<file path="src/rtl/plic.sv">
// plic - platform-level interrupt arbiter.
//
// Latches level-triggered sources into per-source pending bits. Each source
// has an enable bit and a priority. The highest-priority eligible source is
// forwarded on int_flag_o when its priority exceeds THRESHOLD. Software uses
// a single-cycle register port to configure the block and to run
// claim/complete.
//
// Ports:
//   clk        clock
//   rst_n      asynchronous active-low reset
//   src_i      level interrupt requests; bit i is source ID i+1
//   we_i/re_i  register write / read strobes
//   addr_i     byte offset (bits [1:0] ignored)
//   wdata_i    write data
//   rdata_o    registered read data
//   int_flag_o registered winning source ID, 0 when there is no request
module plic #(
  parameter int N_SRC = 8,
  parameter int PRI_W = 3
) (
  input  logic             clk,
  input  logic             rst_n,
  input  logic [N_SRC-1:0] src_i,
  input  logic             we_i,
  input  logic             re_i,
  input  logic [7:0]       addr_i,
  input  logic [31:0]      wdata_i,
  output logic [31:0]      rdata_o,
  output logic [7:0]       int_flag_o
);

  localparam logic [5:0] W_PENDING   = 6'd0;
  localparam logic [5:0] W_ENABLE    = 6'd1;
  localparam logic [5:0] W_THRESHOLD = 6'd2;
  localparam logic [5:0] W_CLAIM     = 6'd3;

  // State is indexed by source ID (1..N_SRC).
  logic [N_SRC:1]   pending_reg;
  logic [N_SRC:1]   in_service_reg;
  logic [N_SRC:1]   enable_reg;
  logic [PRI_W-1:0] prio_reg [1:N_SRC];
  logic [PRI_W-1:0] thr_reg;
  logic [31:0]      rdata_reg;
  logic [7:0]       flag_reg;

  logic [5:0]       word;
  logic             claim;
  logic             claim_take;
  logic             complete;
  logic [7:0]       cmp_id;
  logic [N_SRC:1]   eligible;
  logic [7:0]       best_id;
  logic [PRI_W-1:0] best_pri;
  logic [7:0]       fwd_id;
  logic [31:0]      rd_mux;
  logic             unused_ok;

  assign word      = addr_i[7:2];
  assign claim     = re_i && !we_i && (word == W_CLAIM);
  assign claim_take = claim && (fwd_id != 8'd0);
  assign complete  = we_i && (word == W_CLAIM);
  assign cmp_id    = wdata_i[7:0];
  assign unused_ok = ^{addr_i[1:0], wdata_i};

  generate
    for (genvar gi = 1; gi <= N_SRC; gi++) begin : g_elig
      assign eligible[gi] = pending_reg[gi] && enable_reg[gi] && (prio_reg[gi] != '0);
    end
  endgenerate

  // Strictly-greater compare while scanning upward makes the lowest ID win ties.
  always_comb begin
    best_id  = 8'd0;
    best_pri = '0;
    for (int k = 1; k <= N_SRC; k++) begin
      if (eligible[k] && (prio_reg[k] > best_pri)) begin
        best_pri = prio_reg[k];
        best_id  = 8'(k);
      end
    end
    fwd_id = (best_pri > thr_reg) ? best_id : 8'd0;
  end

  always_comb begin
    rd_mux = 32'd0;
    case (word)
      W_PENDING:   rd_mux = 32'({pending_reg, 1'b0});
      W_ENABLE:    rd_mux = 32'({enable_reg, 1'b0});
      W_THRESHOLD: rd_mux = 32'(thr_reg);
      W_CLAIM:     rd_mux = 32'(fwd_id);
      default: begin
        for (int k = 1; k <= N_SRC; k++) begin
          if (int'(word) == 4 + k) rd_mux = 32'(prio_reg[k]);
        end
      end
    endcase
  end

  always_ff @(posedge clk or negedge rst_n) begin
    if (!rst_n) begin
      pending_reg    <= '0;
      in_service_reg <= '0;
      enable_reg     <= '0;
      thr_reg        <= '0;
      rdata_reg      <= 32'd0;
      flag_reg       <= 8'd0;
      for (int k = 1; k <= N_SRC; k++) prio_reg[k] <= '0;
    end else begin
      for (int k = 1; k <= N_SRC; k++) begin
        if (claim_take && (int'(fwd_id) == k)) begin
          pending_reg[k]    <= 1'b0;
          in_service_reg[k] <= 1'b1;
        end else begin
          // Gateway: a source already being serviced cannot re-pend.
          pending_reg[k] <= pending_reg[k] | (src_i[k-1] & ~in_service_reg[k]);
          if (complete && (int'(cmp_id) == k)) in_service_reg[k] <= 1'b0;
        end
        if (we_i && (int'(word) == 4 + k)) prio_reg[k] <= wdata_i[PRI_W-1:0];
      end

      if (we_i && (word == W_ENABLE))    enable_reg <= wdata_i[N_SRC:1];
      if (we_i && (word == W_THRESHOLD)) thr_reg    <= wdata_i[PRI_W-1:0];

      // A read colliding with a write is suppressed and returns 0.
      if (re_i && we_i) rdata_reg <= 32'd0;
      else if (re_i)    rdata_reg <= rd_mux;

      // Force a gap cycle after a claim so the claimed ID is not re-signalled.
      flag_reg <= claim_take ? 8'd0 : fwd_id;
    end
  end

  assign rdata_o    = rdata_reg;
  assign int_flag_o = flag_reg;

endmodule

</file>
<file path="config.mk">
export PLATFORM = asap7
export DESIGN_NAME = plic
export DESIGN_NICKNAME = d
export VERILOG_FILES = /design/src/rtl/plic.sv
export SDC_FILE = /design/constraint.sdc
export NUM_CORES = 1
export LEC_CHECK = 0
export BUFFER_PORTS_ARGS = -buffer_cell BUFx2_ASAP7_75t_R
export CORE_MARGIN = 3
export CORE_UTILIZATION = 43
export CORNER = TC
export CTS_BUF_LIST = BUFx16f_ASAP7_75t_R
export DETAILED_ROUTE_END_ITERATION = 12
export PLACE_DENSITY = 0.71
export SLEW_MARGIN = 20
export SYNTH_ARGS = -nofsm -noshare
export SYNTH_HDL_FRONTEND = slang
export SYNTH_SLANG_ARGS = --single-unit
</file>
<file path="constraint.sdc">
# times in ps, capacitances in fF
create_clock -name clk -period 623 [get_ports clk]
set_clock_uncertainty 20 [all_clocks]
set_input_delay 124.6 -clock clk [delete_from_list [all_inputs] [get_ports clk]]
set_output_delay 124.6 -clock clk [all_outputs]
set_load 0.5 [all_outputs]
</file>
# Yosys cells after proc, flatten, opt, wreduce, memory -nomap -nowiden
# Index checks and enable logic that the tools add are counted.
# totals
register_bits,91
latchBits,0
mem_bits_rw,0
mem_bits_ro,0
in_bits,52
n_memories,0
# classes
add_sub_neg,0
n_mul,0
n_div,0
order_cmp,9
eq_ne,27
n_shift,0
mux,53
bitwise,24
reduce_logical,75
# op_table
cell,n
$mux 32,9
$pmux 32 s4,1
$eq 8x4->1 const B,8
$mux 8,8
$logic_and 1x1->1,55
$eq 8x3->1 const B,4
$eq 6x5->1 const B,5
$mux 3,9
$mux 1,25
$gt 3x3->1,8
$reduce_bool 3->1,8
$eq 6x4->1 const B,3
$reduce_bool 2->1,9
$eq 8x2->1 const B,2
$eq 8x5->1 const B,2
$eq 6x2->1 const B,2
$and 1x1->1,8
$not 1->1,8
$or 1x1->1,8
$reduce_bool 8->1,1
$eq 6x1->1 const B,1
$logic_not 6->1,1
$gt 3x1->1 const B,1
$mux 2,1
$logic_not 1->1,1

# Logic depth before layout (Yosys ltp)
# logic_depth
ltp_word,31
mapped_depth,19
ltp_nobuf,16

# Worst setup path after synthesis
# OpenSTA, ideal clock, no wires.
# synth_timing
path_type,register to register
start,register prio_reg[22] (netlist bit)
end,register in_service_reg[4] (netlist bit)
setup_time_ps,18.8
arrival_ps,600.1
t_required_ps,584.2
setup_slack_ps,-16.0
stages_incl_launch_ff,19
n_path_buf,2
path_cell_list,DFFASRHQNx1 > INVx1 > AO211x2 > AND4x2 > OAI21x1 > AO21x1 > AO32x1 > BUFx6f > OA211x2 > OR3x1 > OA21x2 > OA22x2 > OA31x2 > OA211x2 > AO21x1 > AO221x2 > AOI21x1 > BUFx6f > AO22x2
# synth_between
elab_chain_len,31
elab_cells_between_ends,42
cone_classes,9 x order compare; 1 x eq/ne; 18 x mux; 14 x reduce/logical
# synth_lines
element,line,rtl
from (decl),42,logic [PRI_W-1:0] prio_reg [1:N_SRC];
branches (longest 26 deep; another with $gt 3x1->1),n/a,
$mux 8 *,82,fwd_id = (best_pri > thr_reg) ? best_id : 8'd0;
$reduce_bool 8->1,61,assign claim_take = claim && (fwd_id != 8'd0);
$logic_and 1x1->1,61,
$logic_and 1x1->1 *,111,if (claim_take && (int'(fwd_id) == k)) begin
$mux 1 / $reduce_bool 2->1 (equally long branches),n/a,
to (decl),40,logic [N_SRC:1] in_service_reg;
# Every way passes the cells marked *.
# A chain may end at the register's enable or synchronous reset.

# Worst setup path after layout
# layout_timing
start,register pending_reg[1] (netlist bit)
end,register in_service_reg[1] (netlist bit)
# layout_between
elab_chain_len,31
elab_cells_between_ends,41
cone_classes,8 x order compare; 1 x eq/ne; 18 x mux; 14 x reduce/logical
# layout_lines
element,line,rtl
from (decl),39,logic [N_SRC:1] pending_reg;
"from (signal, indexed assignment)",116,pending_reg[k] <= pending_reg[k] | (src_i[k-1] & ~in_service_reg[k]);
$logic_and 1x1->1 * (2 in a row),68,assign eligible[gi] = pending_reg[gi] && enable_reg[gi] && (prio_reg[gi] != '0);
$logic_and 1x1->1 *,77,if (eligible[k] && (prio_reg[k] > best_pri)) begin
$mux 3,77,
$gt 3x3->1,77,
$logic_and 1x1->1,77,
$mux 3,77,
$gt 3x3->1,77,
$logic_and 1x1->1,77,
(+14 left out),n/a,
$logic_and 1x1->1,77,
$mux 3,77,
$gt 3x3->1,82,
$mux 8 *,82,
$reduce_bool 8->1,61,
$logic_and 1x1->1,61,
$logic_and 1x1->1 *,111,
$mux 1 / $reduce_bool 2->1 (equally long branches),n/a,
# Every way passes the cells marked *; elsewhere a longest branch is shown, timed or not.

==> flow_summary.ini <==
[floorplanning]
die_width_um = 18.7
core-area_um2 = 157
fp-row-count = 46
io_pins = 92
die_area_um2 = 349
die_height_um = 18.7
start_util_pct = 44.0

[yosys]
syn_area_um2 = 69.1
async_flop_share_pct = 100
netlist_top_cells_count = DFFASRHQNx1 (64), INVx1 (53), NAND2x1 (47), BUFx2 (43)
synthCells = 527
yosys.area.top_type_share_pct = 35.1
ys_dominant_reg_cell = DFFASRHQNx1
ys_seq_area_share_pct = 35.1
yosysTopAreaCell = DFFASRHQNx1
ys_types = 46
synth_compound_area_share_pct = 30.7
ys_ff_latch = 64
synthAdderAreaFrac_pct = 0.570
synthXorXnorAreaFrac_pct = 0
synthSimpleGateAreaFrac_pct = 24.6
synth_area_per_cell_um2 = 0.131
synth_comb_area_leader = compound AO/OA/AOI/OAI gates
ys_top_cells_by_area = DFFASRHQNx1 (35%), NAND2x1 (5.9%), OA21x2 (5.0%)
yosysMostFrequentCell = DFFASRHQNx1
yosysWarningCount = 1

[final_layout]
fillers = 836
multi_input_area_um2 = 39.0
n_antenna_cell = 0
drive_above_1_share_pct = 33.3
finalNetCount = 713
regArea_um2 = 24.3
syn2layout_area_growth_pct = 19.1
largest_register_ffs = 24

[timing]
setup_viol = 21
setup_tns_ps = -326
rsz0062_at_grt = yes
slew_violations = 0
worst_slack_ps = -21.0
max_freq_mhz = 1550
slew_headroom_pct = 57.1
min_period_over_period_pct = 103
fin_crit_ps = 644
final-hold-violation-count = 0
tightestPinTransition_ps = 137

[power_and_ir_drop]
powerDensity_nw_per_um2 = 5730
p_leak_nw = 68.0
ir_drop_v = 0.00183

[grt]
grt_first_pass_wirelength_mm = 2.64
grt_usage_pct = 6.00
grt_pass1_vias = 4891
grt_max_degree = 34
grt_overflow = 0

[cts]
cts_buffer_depth = 2
insertion_delay_ps = 48
cts_tree = done
cts_sinks = 64
hold_buffers = 0
root_buffer = BUFx16f
clkTransAtPathRegs_ps = 10
cts_inserted_buffers = 9
h-tree-depth = 3

[flow_run]
drv_cap = 0

[worst_setup_path]
endpoint_kind = flip-flop
critPathTopFamily = compound AO/OA/AOI/OAI gates
required_ps = 630
critPathLaunchType = flip-flop
cp_cell_sequence = NOR2x2 > OR2x2 > AND4x2 > OAI21x1 > AO21x1 > AO32x1 > BUFx3 > AOI21x1 > AO21x2 > AO221x1 > AND3x1 > OA31x2 > OAI21x1 > OA221x2 > AO221x2 > AOI21x1 > BUFx6f > AO32x1
crit_fanout = 16
rr_worst_depth = 18
path_depth = 18
critPathKind = flip-flop to flip-flop
arrival_ps = 651
critPathMaxStageDelay_ps = 79
cp_num_buf_inv = 2
critical-path-slowest-cell = DFFASRHQNx1

[drt]
ant_nets = 0
wirelength_mm = 1.76
firstDrtPassIters = 4
wl_per_cell_um = 2.32
drt_iter0_drc = 154
vias = 5433
drc = 0
viasPerCell = 7.17

[worst_hold_path]
min_path_cells = 1
hold_path.class = flip-flop to flip-flop

[run_status]
violations = setup timing
status = finished with violations

[place]
portBuffers = 39
hpwl_mm = 1.40
dp_slack_ps = -13.4
place_congestion = 0.572
## stage by stage
stage          util [%]  area [um2]  std cells  total power, mW  hold slack (ps)
5_1_grt            52.5        82.3        758            0.486             48.4
3_3_place_gp       49.7        78.1        737            0.297             45.9
6_report           52.5        82.3        758            0.472             45.9
2_1_floorplan         -        73.0        616            0.261             40.3
3_5_place_dp       49.7        78.1        737            0.300             45.7
4_1_cts            52.0        81.6        755            0.463             45.6
## metal layers
metal  GRT usage [%]  part of all wire (%)  wire (um)  up-vias
M7                 0                     0          0        -
M5              2.09                   3.9         68        0
M3              12.1                    49        866      319
M2              13.0                    36        629     3042
M1                 -                     -          -     2012
M6                 0                     0          0        0
M4              2.00                    11        194       60
## cell type report
| cell class | count | share of cell area (%) |
|---|---|---|
| Inverter | 53 | 2.82 |
| Timing Repair Buffer | 82 | 8.16 |
| Clock buffer | 9 | 3.51 |
| Clock inverter | 7 | 0.584 |
| Tie cell | 91 | 4.83 |
| Sequential cell | 64 | 29.5 |
| Tap cell | 92 | 3.26 |
| Multi-Input combinational cell | 360 | 47.4 |
## final timing paths
| kind | from | endpoint | slack [ps] |
|---|---|---|---|
| setup / recovery | pending_reg[1] | in_service_reg[1] | -21 |
| setup reg to reg | pending_reg[1] | in_service_reg[1] | -21 |
| max in group asynchronous | rst_n | prio_reg[15] | 381 |
| min in group asynchronous | rst_n | pending_reg[4] | 82 |
| hold reg to reg | pending_reg[5] | pending_reg[5] | 46 |
| hold / removal | pending_reg[5] | pending_reg[5] | 46 |
## kinds of logic (layout without fill, tap and decap cells)
| group | after synthesis | count (layout) |
|---|---|---|
| buf+inv | 101 | 151 |
| simple gates | 186 | 186 |
| other cells | 2 | 91 |
| compound gates | 171 | 171 |
| fa+ha+maj | 3 | 3 |
| flops | 64 | 64 |
## power by group
| group | internal [mW] | switching [mW] | leakage, nW | total [mW] |
|---|---|---|---|---|
| Sequential | 0.115 | 0.0146 | 11.5 | 0.129 |
| Combinational | 0.0840 | 0.0960 | 51.3 | 0.180 |
| Clock | 0.103 | 0.0596 | 5.09 | 0.162 |
| Total | 0.301 | 0.170 | 68.0 | 0.472 |
## cells in the final DEF (no fill, tap or decap), types with 21 or more instances in the layout
master,instances
DFFASRHQNx1,64
TIEHIx1,64
INVx1,54
NAND2x1,47
BUFx3,41
BUFx2,39
OA21x2,34
AO21x1,33
NOR2x1,32
AND3x1,30
TIELOx1,27
OR2x2,21
## repair_timing
item / in CTS / in global routing
hold endpoints to repair: 0 / 0
endpoints found under the setup margin: 19 / 24
pin swaps: 4 / 14
gates resized for setup: 1 / 6
setup buffers: 2 / 3
(Power assumes the default switching activity.)
